File: src/rtl/net_packet_rx.sv
// Boot/control network receiver: ID filter, small packet FIFO, op decode driving imem/regfile/PC/barrier ports.
// Optional NET_RX_STATS_EN adds saturating accepted-packet and drop counters.

package net_rx_pkg;
   localparam int rs_imm_size_gp = 6;
   localparam int mask_length_gp = 16;

   typedef enum logic [2:0] {
      NET_OP_NULL  = 3'd0,
      NET_OP_INSTR = 3'd1,
      NET_OP_REG   = 3'd2,
      NET_OP_BAR   = 3'd3,
      NET_OP_PC    = 3'd4
   } net_op_e;

   typedef struct packed {
      logic [9:0]  net_id;
      net_op_e     net_op;
      logic [15:0] net_addr;
      logic [31:0] net_data;
   } net_packet_s;
endpackage

module net_packet_rx
   import net_rx_pkg::*;
#(
   parameter logic [9:0] CORE_ID     = 10'd1,
   parameter int         FIFO_DEPTH  = 4,
   parameter int         IMEM_ADDR_W = 10
) (
   input  logic                         clk,
   input  logic                         reset,
   input  logic [$bits(net_packet_s)-1:0] net_packet_flat_i,
   input  logic                         imem_ready_i,
   output logic                         imem_we_o,
   output logic [IMEM_ADDR_W-1:0]       imem_addr_o,
   output logic [15:0]                  imem_data_o,
   output logic                         rf_we_o,
   output logic [rs_imm_size_gp-1:0]    rf_addr_o,
   output logic [31:0]                  rf_data_o,
   output logic                         pc_we_o,
   output logic [31:0]                  pc_o,
   output logic [mask_length_gp-1:0]    barrier_mask_o,
   output logic                         run_o,
`ifdef NET_RX_STATS_EN
   output logic [31:0]                  pkt_count_o,
   output logic [15:0]                  drop_count_o,
`endif
   output logic                         overflow_o
);

   localparam int IDX_W = $clog2(FIFO_DEPTH);
   localparam int PTR_W = IDX_W + 1;

   typedef enum logic {
      ST_BOOT = 1'b0,
      ST_RUN  = 1'b1
   } rx_state_e;

   rx_state_e state, next_state;

   net_packet_s in_pkt;
   net_packet_s head;
   net_packet_s fifo_mem [FIFO_DEPTH];

   logic [PTR_W-1:0] wr_ptr, rd_ptr;
   logic fifo_empty, fifo_full;
   logic accept, push, pop, drop;
   logic do_instr, do_reg, do_bar, do_pc, discard;
   logic unused_head_bits;

   assign in_pkt     = net_packet_s'(net_packet_flat_i);
   assign head       = fifo_mem[rd_ptr[IDX_W-1:0]];
   assign fifo_empty = (wr_ptr == rd_ptr);
   assign fifo_full  = (wr_ptr[PTR_W-1] != rd_ptr[PTR_W-1]) &&
                       (wr_ptr[IDX_W-1:0] == rd_ptr[IDX_W-1:0]);

   assign accept = (in_pkt.net_op != NET_OP_NULL) && (in_pkt.net_id == CORE_ID);
   // A full FIFO still takes a packet when the head leaves on the same edge.
   assign push   = accept && (!fifo_full || pop);
   assign drop   = accept && fifo_full && !pop;

   assign unused_head_bits = ^{head.net_id, head.net_addr, head.net_data};

   always_ff @(posedge clk) begin
      if (!reset) begin
         state <= ST_BOOT;
      end else begin
         state <= next_state;
      end
   end

   always_comb begin
      next_state = state;
      pop        = 1'b0;
      do_instr   = 1'b0;
      do_reg     = 1'b0;
      do_bar     = 1'b0;
      do_pc      = 1'b0;
      discard    = 1'b0;
      if (!fifo_empty) begin
         case (head.net_op)
            NET_OP_INSTR: begin
               if (state == ST_RUN) begin
                  pop     = 1'b1;
                  discard = 1'b1;
               end else if (imem_ready_i) begin
                  pop      = 1'b1;
                  do_instr = 1'b1;
               end
            end
            NET_OP_REG: begin
               pop = 1'b1;
               if (state == ST_RUN) begin
                  discard = 1'b1;
               end else begin
                  do_reg = 1'b1;
               end
            end
            NET_OP_BAR: begin
               pop    = 1'b1;
               do_bar = 1'b1;
            end
            NET_OP_PC: begin
               pop        = 1'b1;
               do_pc      = 1'b1;
               next_state = ST_RUN;
            end
            default: begin
               pop = 1'b1;
            end
         endcase
      end
   end

   // Storage needs no reset; the pointer flush makes stale entries invisible.
   always_ff @(posedge clk) begin
      if (push) begin
         fifo_mem[wr_ptr[IDX_W-1:0]] <= in_pkt;
      end
   end

   always_ff @(posedge clk) begin
      if (!reset) begin
         wr_ptr <= '0;
         rd_ptr <= '0;
      end else begin
         if (push) begin
            wr_ptr <= wr_ptr + 1'b1;
         end
         if (pop) begin
            rd_ptr <= rd_ptr + 1'b1;
         end
      end
   end

   always_ff @(posedge clk) begin
      if (!reset) begin
         imem_we_o      <= 1'b0;
         imem_addr_o    <= '0;
         imem_data_o    <= '0;
         rf_we_o        <= 1'b0;
         rf_addr_o      <= '0;
         rf_data_o      <= '0;
         pc_we_o        <= 1'b0;
         pc_o           <= '0;
         barrier_mask_o <= '0;
         run_o          <= 1'b0;
         overflow_o     <= 1'b0;
      end else begin
         imem_we_o <= do_instr;
         rf_we_o   <= do_reg;
         pc_we_o   <= do_pc;
         run_o     <= (next_state == ST_RUN);
         if (do_instr) begin
            imem_addr_o <= head.net_addr[IMEM_ADDR_W-1:0];
            imem_data_o <= head.net_data[15:0];
         end
         if (do_reg) begin
            rf_addr_o <= head.net_addr[rs_imm_size_gp-1:0];
            rf_data_o <= head.net_data;
         end
         if (do_bar) begin
            barrier_mask_o <= head.net_data[mask_length_gp-1:0];
         end
         if (do_pc) begin
            pc_o <= head.net_data;
         end
         if (drop) begin
            overflow_o <= 1'b1;
         end
      end
   end

`ifdef NET_RX_STATS_EN
   logic [1:0]  drop_inc;
   logic [16:0] drop_sum;

   assign drop_inc = {1'b0, drop} + {1'b0, discard};
   assign drop_sum = {1'b0, drop_count_o} + {15'd0, drop_inc};

   // Both counters stick at all-ones instead of wrapping.
   always_ff @(posedge clk) begin
      if (!reset) begin
         pkt_count_o  <= '0;
         drop_count_o <= '0;
      end else begin
         if (push && !(&pkt_count_o)) begin
            pkt_count_o <= pkt_count_o + 32'd1;
         end
         drop_count_o <= drop_sum[16] ? 16'hFFFF : drop_sum[15:0];
      end
   end
`endif

endmodule
File: config.mk
export PLATFORM = asap7
export DESIGN_NAME = net_packet_rx
export DESIGN_NICKNAME = d
export VERILOG_FILES = /design/src/rtl/net_packet_rx.sv
export SDC_FILE = /design/constraint.sdc
export NUM_CORES = 1
export LEC_CHECK = 0
export ABC_AREA = 1
export BUFFER_PORTS_ARGS = -buffer_cell BUFx2_ASAP7_75t_R
export CELL_PAD_IN_SITES_DETAIL_PLACEMENT = 0
export CELL_PAD_IN_SITES_GLOBAL_PLACEMENT = 2
export CORE_ASPECT_RATIO = 1.4
export CORE_MARGIN = 1.5
export CORE_UTILIZATION = 39
export CORNER = WC
export DETAILED_ROUTE_END_ITERATION = 16
export PLACE_DENSITY = 0.88
export SYNTH_ARGS = -nofsm -noshare
export SYNTH_HDL_FRONTEND = slang
export SYNTH_SLANG_ARGS = --single-unit
File: constraint.sdc
# times in ps, capacitances in fF
create_clock -name clk -period 520 [get_ports clk]
set_input_delay 26 -clock clk [delete_from_list [all_inputs] [get_ports clk]]
set_output_delay 26 -clock clk [all_outputs]
set_load 3 [all_outputs]
File: asap7_excerpts/config.mk
# From asap7/config.mk (excerpt)
# A value set with ?= is a default, which the design's own settings replace.
export DONT_USE_CELLS          = *x1p*_ASAP7* *xp*_ASAP7*
export DONT_USE_CELLS          += SDF* ICG*
export IO_PLACER_H             ?= M4
export IO_PLACER_V             ?= M5
export PLACE_DENSITY ?= 0.60
export MIN_ROUTING_LAYER       ?= M2
export MIN_CLK_ROUTING_LAYER   ?= M4
export MAX_ROUTING_LAYER       ?= M7
File: asap7_excerpts/tech.lef
# From asap7/lef/asap7_tech_1x_201209.lef (excerpt)
LAYER M2
  TYPE ROUTING ;
  DIRECTION HORIZONTAL ;
  WIDTH 0.018 ;
  PITCH 0.045 0.036 ;
END M2
LAYER M3
  TYPE ROUTING ;
  DIRECTION VERTICAL ;
  PITCH 0.036 ;
  WIDTH 0.018 ;
END M3
LAYER M4
  TYPE ROUTING ;
  DIRECTION HORIZONTAL ;
  PITCH 0.048 ;
  WIDTH 0.024 ;
END M4
LAYER M5
  TYPE ROUTING ;
  DIRECTION VERTICAL ;
  PITCH 0.048 ;
  WIDTH 0.024 ;
END M5
LAYER M6
  TYPE ROUTING ;
  DIRECTION HORIZONTAL ;
  PITCH 0.064 ;
  WIDTH 0.032 ;
END M6
LAYER M7
  TYPE ROUTING ;
  DIRECTION VERTICAL ;
  PITCH 0.064 ;
  WIDTH 0.032 ;
  TYPE ROUTING ;
  DIRECTION VERTICAL ;
END M7
# From asap7/lef/asap7sc7p5t_28_R_1x_220121a.lef (excerpt)
SITE asap7sc7p5t
  CLASS CORE ;
  SIZE 0.054 BY 0.270 ;
END asap7sc7p5t
File: asap7_excerpts/setRC.tcl
# From asap7/setRC.tcl (excerpt)
# kohm/um and fF/um, for estimates until the routed wires are extracted.
set_layer_rc -layer M2 -resistance 4.62311E-02 -capacitance 1.84542E-01
set_layer_rc -layer M3 -resistance 3.63251E-02 -capacitance 1.53955E-01
set_layer_rc -layer M4 -resistance 2.03083E-02 -capacitance 1.89434E-01
set_layer_rc -layer M5 -resistance 1.93005E-02 -capacitance 1.71593E-01
set_layer_rc -layer M6 -resistance 1.18619E-02 -capacitance 1.76146E-01
set_layer_rc -layer M7 -resistance 1.25311E-02 -capacitance 1.47030E-01
set_wire_rc -signal -resistance 3.23151E-02 -capacitance 1.73323E-01
set_wire_rc -clock -resistance 5.13971E-02 -capacitance 1.44549E-01
File: asap7_excerpts/cells.lib
/* Parts of the Liberty data used for synthesis and timing (excerpt, values as in the source).
   Cells: for some kinds of gate, the type with the most instances after synthesis (run 1). It also
   covers part of the worst setup path after synthesis (run 1). Some of that path's arcs have their
   delay table, with only the index points near the path's slews and loads. All files have the units
   and conditions of the first. Other cells, attributes and tables are omitted. */
/* asap7/lib/NLDM/asap7sc7p5t_INVBUF_RVT_SS_nldm_220122.lib.gz */
library (asap7sc7p5t_INVBUF_RVT_SS_nldm_211120) {
  delay_model : table_lookup;
  capacitive_load_unit (1,ff);
  leakage_power_unit : "1pW";
  time_unit : "1ps";
  voltage_unit : "1V";
  nom_temperature : 100;
  nom_voltage : 0.63;
  operating_conditions (PVT_0P63V_100C) {
    process : 1;
    temperature : 100;
    voltage : 0.63;
  }
  lu_table_template (delay_template_7x7_x1) {
    variable_1 : input_net_transition;
    variable_2 : total_output_net_capacitance;
  }
  cell (BUFx12f_ASAP7_75t_R) {
    area : 0.26244;
    pin (Y) {
      direction : output;
      function : "A";
      max_capacitance : 368.64;
      timing () {
        related_pin : "A";
        timing_sense : positive_unate;
        timing_type : combinational;
        cell_rise (delay_template_7x7_x1) {
          index_1 ("20, 40, 80");
          index_2 ("11.52, 23.04, 46.08");
          values ( \
            "30.3715, 37.3318, 50.3473", \
            "36.8993, 43.8158, 56.9376", \
            "46.1799, 53.2984, 66.4738" \
          );
        }
      }
    }
    pin (A) {
      direction : input;
      capacitance : 2.17579;
    }
  }
  cell (INVx1_ASAP7_75t_R) {
    area : 0.04374;
    leakage_power () {
      value : 707.158;
    }
    pin (Y) {
      direction : output;
      function : "!A";
      max_capacitance : 46.08;
    }
    pin (A) {
      direction : input;
      capacitance : 0.578766;
    }
  }
  cell (INVx2_ASAP7_75t_R) {
    area : 0.05832;
    pin (Y) {
      direction : output;
      function : "!A";
      max_capacitance : 92.16;
      timing () {
        related_pin : "A";
        timing_sense : negative_unate;
        timing_type : combinational;
        cell_rise (delay_template_7x7_x1) {
          index_1 ("40, 80");
          index_2 ("5.76, 11.52");
          values ( \
            "36.1645, 54.5015", \
            "49.1032, 69.9361" \
          );
        }
      }
    }
    pin (A) {
      direction : input;
      capacitance : 1.10936;
    }
  }
}
/* asap7/lib/NLDM/asap7sc7p5t_OA_RVT_SS_nldm_211120.lib.gz */
library (asap7sc7p5t_OA_RVT_SS_nldm_211120) {
  cell (OAI21x1_ASAP7_75t_R) {
    area : 0.11664;
    leakage_power () {
      value : 1909.21;
    }
    pin (Y) {
      direction : output;
      function : "(!A1 * !A2) + (!B)";
      max_capacitance : 46.08;
    }
    pin (A1) {
      direction : input;
      capacitance : 1.02824;
    }
    pin (A2) {
      direction : input;
      capacitance : 0.874367;
    }
    pin (B) {
      direction : input;
      capacitance : 1.16756;
    }
  }
}
/* asap7/lib/NLDM/asap7sc7p5t_SEQ_RVT_SS_nldm_220123.lib */
library (asap7sc7p5t_SEQ_RVT_SS_nldm_220123) {
  lu_table_template (delay_template_7x7) {
    variable_1 : input_net_transition;
    variable_2 : total_output_net_capacitance;
  }
  cell (DFFHQNx1_ASAP7_75t_R) {
    area : 0.2916;
    leakage_power () {
      value : 3148.24;
    }
    pin (QN) {
      direction : output;
      function : "IQN";
      max_capacitance : 46.08;
      timing () {
        related_pin : "CLK";
        timing_sense : non_unate;
        timing_type : rising_edge;
        cell_fall (delay_template_7x7) {
          index_1 ("5, 10");
          index_2 ("1.44, 2.88");
          values ( \
            "77.2515, 90.3294", \
            "79.0601, 92.1511" \
          );
        }
      }
    }
    pin (CLK) {
      direction : input;
      capacitance : 0.446638;
    }
    pin (D) {
      direction : input;
      capacitance : 0.524726;
    }
    ff (IQN,IQNN) {
      clocked_on : "CLK";
      next_state : "!D";
    }
  }
}
/* asap7/lib/NLDM/asap7sc7p5t_SIMPLE_RVT_SS_nldm_211120.lib.gz */
library (asap7sc7p5t_SIMPLE_RVT_SS_nldm_211120) {
  lu_table_template (delay_template_7x7_x1) {
    variable_1 : input_net_transition;
    variable_2 : total_output_net_capacitance;
  }
  cell (NAND2x1_ASAP7_75t_R) {
    area : 0.08748;
    leakage_power () {
      value : 1019.9;
    }
    pin (Y) {
      direction : output;
      function : "(!A) + (!B)";
      max_capacitance : 46.08;
    }
    pin (A) {
      direction : input;
      capacitance : 0.924899;
    }
    pin (B) {
      direction : input;
      capacitance : 0.924444;
    }
  }
  cell (NAND3x1_ASAP7_75t_R) {
    area : 0.16038;
    pin (Y) {
      direction : output;
      function : "(!A) + (!B) + (!C)";
      max_capacitance : 46.08;
      timing () {
        related_pin : "A";
        timing_sense : negative_unate;
        timing_type : combinational;
        cell_fall (delay_template_7x7_x1) {
          index_1 ("20, 40");
          index_2 ("0.72, 1.44");
          values ( \
            "14.2021, 17.6987", \
            "17.8964, 22.6275" \
          );
        }
      }
    }
    pin (A) {
      direction : input;
      capacitance : 1.2053;
    }
    pin (B) {
      direction : input;
      capacitance : 1.17111;
    }
    pin (C) {
      direction : input;
      capacitance : 1.11928;
    }
  }
  cell (NOR2x1_ASAP7_75t_R) {
    area : 0.08748;
    pin (Y) {
      direction : output;
      function : "(!A * !B)";
      max_capacitance : 46.08;
      timing () {
        related_pin : "A";
        timing_sense : negative_unate;
        timing_type : combinational;
        cell_fall (delay_template_7x7_x1) {
          index_1 ("10, 20, 40");
          index_2 ("1.44, 2.88, 5.76");
          values ( \
            "17.4208, 24.5666, 38.6405", \
            "21.118, 28.2535, 42.3532", \
            "28.3449, 35.9602, 49.8647" \
          );
        }
      }
    }
    pin (A) {
      direction : input;
      capacitance : 0.940205;
    }
    pin (B) {
      direction : input;
      capacitance : 0.955654;
    }
  }
}
# The excerpt's cells in the synthesized netlist (run 1)
# synth_cell_usage
cell,n,area_um2
INVx1,342,14.959
DFFHQNx1,305,88.938
NAND2x1,211,18.458
OAI21x1,197,22.978
NAND3x1,182,29.189
NOR2x1,89,7.786
BUFx12f,17,4.461
INVx2,2,0.117
other types (21),549,52.532
total,1894,239.418

# Slew, load and delay along the worst setup path after synthesis (run 1)
# Ideal clock, no wire load.
# synth_path_start
kind,register to register
launch_clock_arrival_ps,0.0
# synth_arcs
cell,arc,edges,in_slew_ps,load_cap_fF,cell_delay_ps
DFFHQNx1,CLK->QN,rise->fall,0.0,2.57,85.7
INVx2,A->Y,fall->rise,51.7,6.24,41.6
NOR2x1,B->Y,rise->fall,54.4,2.06,33.2
NOR2x1,A->Y,fall->rise,33.9,0.91,22.5
NOR2x1,A->Y,rise->fall,25.8,2.17,26.9
NAND2x2,A->Y,fall->rise,31.4,2.19,26.7
NOR3x1,A->Y,rise->fall,29.9,1.84,26.4
AOI21x1,A2->Y,fall->rise,35.7,2.74,35.7
BUFx6f,A->Y,rise->rise,51.9,21.76,57.3
BUFx12f,A->Y,rise->rise,58.0,12.04,41.4
NAND3x1,A->Y,rise->fall,23.1,0.92,15.8
NAND2x1,B->Y,fall->rise,27.0,0.52,18.1
# synth_path_end
arrival_ps,431.3
t_required_ps,490.0
slack_ps,58.7

==> results of run 1 <==
worst paths after layout:
check                                           startpoint                         end  cells after the start
worst max-delay path                                  flop   fifo_mem[3][38]$_DFFE_PP_                     11
worst min-delay path                 net_packet_flat_i[60]     overflow_o$_SDFFE_PN0P_                      5
worst max register to register                        flop   fifo_mem[3][38]$_DFFE_PP_                     11
worst min register to register  rf_data_o[19]$_SDFFE_PN0P_  rf_data_o[19]$_SDFFE_PN0P_                      1
cell families after synthesis:
group,count (synthesis)
AOI/OAI and AO/OA,557
buffers and inverters,528
and+or+nand+nor,498
DFF,305
xor gates and xnor gates,6
tightest hold or removal path, stage by stage:
cell     delay, ps
BUFx2           20
NOR2x1          13
NAND3x1         33
OR3x1           37
AOI21x1         15
registers in the layout, summed over array words and instances, names as in the netlist, named ones only:
signal and flops:
barrier_mask_o 16, fifo_mem 180, imem_addr_o 10, imem_data_o 16, imem_we_o 1, overflow_o 1
pc_o 32, pc_we_o 1, rd_ptr 3, rf_addr_o 6, rf_data_o 32, rf_we_o 1
run_o 1, wr_ptr 3
synth_stat cells:
cell type,count,share of area
OAI22x1,3,0.0018
BUFx3,38,0.014
OAI21x1,197,0.096
INVx3,1,0.00030
OR3x1,3,0.0011
BUFx2,122,0.037
NOR2x1,89,0.033
NAND2x2,2,0.0012
INVx5,1,0.00043
NAND2x1,211,0.077
AOI21x1,70,0.034
NOR2x2,1,0.00061
NAND3x1,182,0.12
OA22x2,26,0.016
BUFx12f,17,0.019
DFFHQNx1,305,0.37
BUFx6f,3,0.0018
AO21x1,153,0.056
NOR3x1,1,0.00067
BUFx4f,1,0.00049
XOR2x2,4,0.0027
AND2x2,5,0.0018
AND3x1,4,0.0015
AO32x1,4,0.0019
INVx2,2,0.00049
OA21x2,104,0.044
XNOR2x2,2,0.0013
INVx1,342,0.062
BUFx5,1,0.00049
power by group:
group	switching, W	total [W]	internal (W)
logic	0.0000578	0.0000927	0.0000322
clock network	0.000197	0.000425	0.000229
registers	0.00000267	0.000557	0.000554
what timing repair did:
| item | 4_1_cts | 5_1_grt |
|---|---|---|
| resized for setup | 1 | 4 |
| gates cloned | 1 | 0 |
| hold buffers | 99 | 0 |
| hold endpoints to repair | 180 | 0 |
| setup buffers | 2 | 8 |
| endpoints found under the setup margin | 75 | 166 |
| pin swaps | 1 | 0 |
per-stage QoR:
stage	setup TNS, ps	cell area (um2)	util
2_1_floorplan	0	239	-
3_3_place_gp	0	250	0.410
3_5_place_dp	-144	250	0.410
4_1_cts	0	265	0.435
5_1_grt	-31.6	266	0.436
6_report	0	266	0.436
metal layers:
layer	vias up	GRT usage	part of all wire
M7	-	0	0
M6	0	0	0
M5	0	0.0127	0.021
M4	80	0.0150	0.070
M3	638	0.168	0.49
M2	8708	0.193	0.42
M1	6350	-	-
layout make-up:
| cell class | count | area share |
|---|---|---|
| Tap cell | 216 | 0.0237 |
| Inverter | 346 | 0.0585 |
| Multi-Input combinational cell | 1061 | 0.443 |
| Sequential cell | 305 | 0.335 |
| Timing Repair Buffer | 365 | 0.111 |
| Clock inverter | 5 | 0.00285 |
| Clock buffer | 24 | 0.0262 |
==> flow_metrics.tcl, run 1 <==
set metrics [dict create \
    synth-seq-area-share 0.371 \
    grt_overflow 0 \
    worst_setup_path_end_kind "flop" \
    grt.total_usage 0.0804 \
    place.port_buffers 174 \
    area_growth_pct 11.1 \
    syn_inst 1894 \
    power.total_w 0.00108 \
    crit_path_top_delay_cell "DFFHQNx2" \
    synth_compound_area_frac 0.250 \
    cp_data_arrival_time_ps 605 \
    grt_pass1_vias 15000 \
    power_leakage_nw 3550 \
    crit_family "buffers and inverters" \
    clk_latency_ps 125 \
    io_pins 181 \
    cts_num_sinks 305 \
    die_x_um 23.9 \
    dieArea_um2 774 \
    start_kind "flop" \
    cts_buffers 17 \
    hold_path_class "in -> reg" \
    fmax_ghz 1.96 \
    mostFrequentLayoutCells "335 x INVx1, 305 x BUFx2, 303 x DFFHQNx1" \
    power_density_nw_per_um2 4040 \
    period_minus_slack_ps 509 \
    slew_violations 0 \
    first_pass_iters 4 \
    crit_chain "BUFx4f, OAI21x1, OAI22x1, NAND2x2, NOR3x1, AOI21x1, BUFx6f, BUFx6f, BUFx6f, NAND3x1, NAND2x1" \
    grt_pass1_wl_um 8110 \
    syn_avg_cell_area_um2 0.126 \
    hold_violations 0 \
    synth_comb_area_leader "compound AO/OA/AOI/OAI gates" \
    max_slew.worst_pin.slew_ps 270 \
    first_iter_violations 221 \
    placedCellCount 2183 \
    clock_path_buffers 3 \
    critPathMaxStageDelay_ps 114 \
    yosys_warnings 1 \
    start_util 0.393 \
    drive_gt1_frac 0.262 \
    final_common_cell "INVx1" \
    root_buffer "BUFx8" \
    place_congestion 0.548 \
    preCtsSetupSlack_ps -6.31 \
    die_y_um 32.3 \
    fillers 3108 \
    hold_slack_ps 0.0265 \
    clk_pin_slew_ps 29 \
    r2r_setup_slack_ps 11 \
    seq_area_um2 89.0 \
    critPathBufInv 4 \
    drt-total-wl_um 5270 \
    nets 2160 \
    multi_input_area_um2 118 \
    drc 0 \
    clock_skew_ps 12.8 \
    dr_wl_m4_um 370 \
    final_cells 2322 \
    cap_violations 0 \
    path_class "reg -> reg" \
    grt_start_max_net_pins 73 \
    syn_area_um2 239 \
    status "finished clean" \
    core_um2 609 \
    vias_per_cell 6.79 \
    syn_nets 1958 \
    yosysUniqueCellTypes 29 \
    fin_crit_sh 0.979 \
    critical_path_required_ps 616 \
    antenna_left 0 \
    synth_adder_area_share 0 \
    cpMostUsedCell "BUFx6f" \
    antenna_cells 0 \
    setup_slack_ps 10.8 \
    crit_fanout 13 \
    rsz0062_at_grt "yes" \
    setup_viol 0 \
    yosys.area_share.simple 0.238 \
    wl_m3_um 2580 \
    synthXorXnorAreaFrac 0.00402 \
    row_count 108 \
    wl_per_cell_um 2.27 \
    max-slew-margin-rel 0.155 \
    dp_hpwl_um 3610 \
    detail_route.wirelength.m2_um 2210 \
    yosys_register_bits 305 \
    cts_max_level 1 \
    vdd_drop_max_uv 2670 \
    vias 15800 \
    cts_tree "built" \
]
No activity file was read; power rests on OpenSTA's default activity.
==> inputs of run 2 (changes only) <==
RECOVER_POWER = 25   (was not set)
TNS_END_PERCENT = 5   (was not set)
==> flow_metrics.tcl, run 2 (synthesized netlist as in run 1, its figures left out) <==
set metrics [dict create \
    status "finished with violations" \
    violations "negative hold slack" \
    cts_num_sinks 305 \
    largest_reg_flops 180 \
    crit_path_top_delay_cell "DFFHQNx2" \
    cts_max_level 1 \
    power_frac_comb 0.086 \
    root_buffer "BUFx8" \
    rsz0062_at_grt "yes" \
    die_x_um 23.9 \
    placed_area_um2 250 \
    start_util 0.393 \
    grt_pass1_wl_um 8110 \
    critical_path_required_ps 616 \
    path_class "reg -> reg" \
    drt-total-wl_um 5270 \
    slew_violations 0 \
    r2r_end "fifo_mem[3][38]$_DFFE_PP_" \
    p_int_w 0.000815 \
    grt_start_max_net_pins 73 \
    critPathMaxStageDelay_ps 114 \
    nets 2152 \
    fin_crit_sh 0.979 \
    power_leakage_nw 3540 \
    place.port_buffers 174 \
    setup_viol 0 \
    die_y_um 32.3 \
    swShare 0.239 \
    cpMostUsedCell "BUFx6f" \
    crit_fanout 13 \
    power.total_w 0.00108 \
    max_slew.worst_pin.slew_ps 270 \
    grt_pass1_vias 15000 \
    antenna_left 0 \
    cts_tree "built" \
    worst_setup_path_end_kind "flop" \
    row_count 108 \
    final_area_um2 265 \
    grt.total_usage 0.0804 \
    first_iter_violations 228 \
    cp_data_arrival_time_ps 605 \
    dieArea_um2 774 \
    cts_buffers 17 \
    start_kind "flop" \
    drc 0 \
    mostFrequentLayoutCells "335 x INVx1, 303 x DFFHQNx1, 297 x BUFx2" \
    crit_end "fifo_mem[3][38]$_DFFE_PP_" \
    antenna_cells 0 \
    dp_hpwl_um 3610 \
    r2r_setup_slack_ps 11 \
    hold_slack_ps -0.0215 \
    period_minus_slack_ps 509 \
    cap_violations 0 \
    first_pass_iters 3 \
    vdd_drop_max_uv 2670 \
    wl_per_cell_um 2.28 \
    vias 15700 \
    hold_violations 1 \
    clock_path_buffers 3 \
    hold_path_class "in -> reg" \
    max-slew-margin-rel 0.157 \
    grt_overflow 0 \
    fmax_ghz 1.96 \
    worstRegToRegCells 11 \
    clk_pin_slew_ps 29 \
    vias_per_cell 6.80 \
    clk_latency_ps 123 \
    area_growth_pct 10.9 \
    core_um2 609 \
    drive_gt1_frac 0.259 \
    final_common_cell "INVx1" \
    crit_chain "BUFx4f, OAI21x1, OAI22x1, NAND2x2, NOR3x1, AOI21x1, BUFx6f, BUFx6f, BUFx6f, NAND3x1, NAND2x1" \
    place_congestion 0.548 \
    p_clk_frac 0.396 \
    io_pins 181 \
    power.switching_w 0.000257 \
    power_density_nw_per_um2 4050 \
    clock_skew_ps 12.1 \
    min_from "net_packet_flat_i[60]" \
    share_seq_of_total_power 0.518 \
]
run 2: power groups by stage:
stage               Sequential [W]  Combinational [W]  Clock [W]
finish                    0.000557          0.0000927   0.000426
floorplan                 0.000576          0.0000724          0
global route              0.000557          0.0000971   0.000446
global placement          0.000577          0.0000819          0
detailed placement        0.000577          0.0000825          0
CTS                       0.000557          0.0000928   0.000429
run 2: layout make-up:
type | instances | area [um2]
clock buffers | 24 | 6.97
clock inverters | 5 | 0.758
fillers | 3104 | 344
inverters | 346 | 15.5
multi-input cells | 1061 | 118
flip-flops and latches | 305 | 89.0
well taps | 216 | 6.30
repair buffers | 357 | 29.0
run 2: through the flow:
step / hold slack, ps / TNS [ps] / worst slack, ps / util / cells
floorplan: 75.6 / 0 / 58.7 / - / 1894
global placement: 78.3 / 0 / 0.335 / 0.410 / 2183
detailed placement: 78.8 / -144 / -6.31 / 0.410 / 2183
CTS: 0.165 / 0 / 2.74 / 0.435 / 2314
global route: 0.215 / -31.6 / -3.40 / 0.436 / 2314
finish: -0.0215 / 0 / 11.0 / 0.436 / 2314
run 2: worst min-delay path by stage:
stage / endpoint / cells after the start
global route: fifo_mem[2][30]$_DFFE_PP_ / 5
detailed placement: imem_addr_o[9]$_SDFFE_PN0P_ / 1
floorplan: pc_o[31]$_SDFFE_PN0P_ / 1
finish: overflow_o$_SDFFE_PN0P_ / 5
CTS: fifo_mem[0][28]$_DFFE_PP_ / 5
global placement: rf_data_o[20]$_SDFFE_PN0P_ / 1
run 2: per-layer routing:
metal | routed length (um) | vias up | global-route usage
M6 | 0 | 0 | 0
M7 | 0 | - | 0
M2 | 2230 | 8722 | 0.193
M3 | 2570 | 600 | 0.168
M1 | - | 6334 | -
M5 | 109 | 0 | 0.0127
M4 | 353 | 84 | 0.0150
run 2: worst max-delay path, delay by kind of cell (launching register included):
family / cells / cell delay, ps
AOI/OAI and AO/OA: 3 / 91
buffers and inverters: 4 / 171
DFF: 1 / 114
and+or+nand+nor: 4 / 103
run 2: timing repair:
item / in CTS / in global routing
cloned: 1 / 0
gates resized for setup: 1 / 5
pin swaps: 1 / 0
hold buffers: 99 / 0
setup buffers: 2 / 0
setup endpoints to repair: 75 / 166
endpoints found under the hold margin: 180 / 0
==> inputs of run 3 (changes only) <==
ABC_AREA = not set   (was 1)
==> flow_metrics.tcl, run 3 <==
set metrics [dict create \
    status "finished clean" \
    die_x_um 22.2 \
    root_buffer "BUFx8" \
    dp_hpwl_um 2930 \
    antenna_left 0 \
    grt_start_max_net_pins 64 \
    crit_fanout 26 \
    fmax_ghz 1.93 \
    power_density_nw_per_um2 5500 \
    synth_top_cell_by_area "DFFHQNx1" \
    synth_ff_type "DFFHQNx1" \
    mostFrequentLayoutCells "354 x BUFx2, 303 x DFFHQNx1, 283 x NAND2x1" \
    dieArea_um2 665 \
    die_y_um 29.9 \
    rsz0062_at_grt "yes" \
    place.port_buffers 174 \
    yosysUniqueCellTypes 28 \
    ys_top_cells_by_area "DFFHQNx1 44%, NAND2x1 12%, OA21x2 11%, OA211x2 7.9%, BUFx2 4.3%" \
    hold_slack_ps 7.67 \
    cts_tree "built" \
    clock_path_buffers 3 \
    area_growth_pct 13.5 \
    cts_buffers 17 \
    async_reset_ff_frac 0 \
    crit_family "compound AO/OA/AOI/OAI gates" \
    clk_pin_slew_ps 24 \
    cts_max_level 1 \
    syn_nets 1627 \
    yosysMostFrequentCell "DFFHQNx1" \
    placed_area_um2 209 \
    cap_violations 0 \
    grt_pass1_vias 12200 \
    yosys_register_bits 305 \
    fillers 2640 \
    hold_path_class "in -> reg" \
    max_slew.worst_pin.slew_ps 239 \
    critPathMaxStageDelay_ps 113 \
    crit_path_top_delay_cell "DFFHQNx3" \
    final_area_um2 229 \
    syn_area_um2 202 \
    vias 13100 \
    cts_num_sinks 305 \
    antenna_cells 0 \
    start_kind "flop" \
    clk_latency_ps 125 \
    core_um2 512 \
    grt_overflow 0 \
    fin_crit_sh 0.995 \
    period_minus_slack_ps 517 \
    io_pins 181 \
    nets 1846 \
    first_iter_violations 248 \
    start_util 0.394 \
    setup_viol 0 \
    utilization 0.447 \
    power_leakage_nw 3430 \
    max-slew-margin-rel 0.252 \
    wl_per_cell_um 2.09 \
    setup_slack_ps 2.81 \
    critical_path_required_ps 631 \
    path_class "reg -> reg" \
    syn_inst 1563 \
    drive_gt1_frac 0.499 \
    slew_violations 0 \
    synth_top_cell_area_share 0.441 \
    yosys_warnings 1 \
    preCtsSetupSlack_ps -5.25 \
    synth-seq-area-share 0.441 \
    cp_data_arrival_time_ps 629 \
    drc 0 \
    crit_chain "BUFx6f, AND2x2, AO21x1, OA221x2, AO21x2, BUFx10, BUFx2, OA21x2" \
    grt.total_usage 0.0734 \
    worst_setup_path_end_kind "flop" \
    final_common_cell "BUFx2" \
    drt-total-wl_um 4150 \
    critPathBufInv 3 \
    vdd_drop_max_uv 2120 \
    largest_reg_flops 180 \
    vias_per_cell 6.58 \
    row_count 99 \
    grt_pass1_wl_um 6350 \
    hold_violations 0 \
    place_congestion 0.540 \
    syn_avg_cell_area_um2 0.129 \
    clock_skew_ps 13.2 \
    synth_common_cells "305 x DFFHQNx1, 286 x NAND2x1, 212 x OA21x2, 175 x INVx1, 136 x OA211x2" \
    first_pass_iters 4 \
]
==> run 3: repair_timing <==
action / 4_1_cts / 5_1_grt
setup buffers: 0 / 14
pin swaps: 2 / 7
hold buffers: 134 / 0
cloned: 0 / 4
gates resized for setup: 7 / 37
hold endpoints to repair: 180 / 0
endpoints found under the setup margin: 78 / 195
==> run 3: stage by stage <==
step	setup TNS, ps	instances	power (W)
floorplan	0	1563	0.000830
global placement	-7.68	1809	0.000882
detailed placement	-69.4	1809	0.000883
CTS	-221	1972	0.00126
global route	-172	1990	0.00130
finish	0	1990	0.00126
==> run 3: cell type report <==
type                    count  area, um2  share of cell area
clock inverters             2      0.219            0.000955
multi-input cells         888       87.7               0.383
flip-flops and latches    305       89.0               0.389
inverters                 176       7.77              0.0339
repair buffers            394       32.3               0.141
clock buffers              27       6.27              0.0274
well taps                 198       5.77              0.0252
==> run 3: layer usage <==
| metal | part of all wire | GRT usage | vias up | routed length [um] |
|---|---|---|---|---|
| M1 | - | - | 5382 | - |
| M2 | 0.39 | 0.161 | 7102 | 1630 |
| M3 | 0.52 | 0.165 | 497 | 2170 |
| M4 | 0.056 | 0.0118 | 113 | 232 |
| M5 | 0.027 | 0.0150 | 0 | 111 |
| M6 | 0 | 0 | 0 | 0 |
| M7 | 0 | 0 | - | 0 |
==> run 3: power breakdown <==
part | internal [W] | switching [W] | leakage, nW
clock | 0.000195 | 0.000181 | 135
sequential | 0.000573 | 0.0000102 | 919
combinational | 0.000140 | 0.000157 | 2380
total | 0.000908 | 0.000348 | 3430
==> run 3: logic make-up after synthesis <==
logic type | count (synthesis) | synth area share
xor gates and xnor gates | 6 | 0.00477
DFF | 305 | 0.441
buffers and inverters | 370 | 0.125
and+or+nand+nor | 442 | 0.195
AOI/OAI and AO/OA | 440 | 0.234
==> run 3: path summary, 6_finish.rpt <==
kind	start	endpoint	slack, ps	depth (start not counted)
worst min register to register	fifo_mem[2][6]$_DFFE_PP_	fifo_mem[2][6]$_DFFE_PP_	97	2
worst max-delay path	flop	fifo_mem[0][12]$_DFFE_PP_	3	8
worst max register to register	flop	fifo_mem[0][12]$_DFFE_PP_	3	8
worst min-delay path	reset	imem_data_o[7]$_SDFFE_PN0P_	8	2
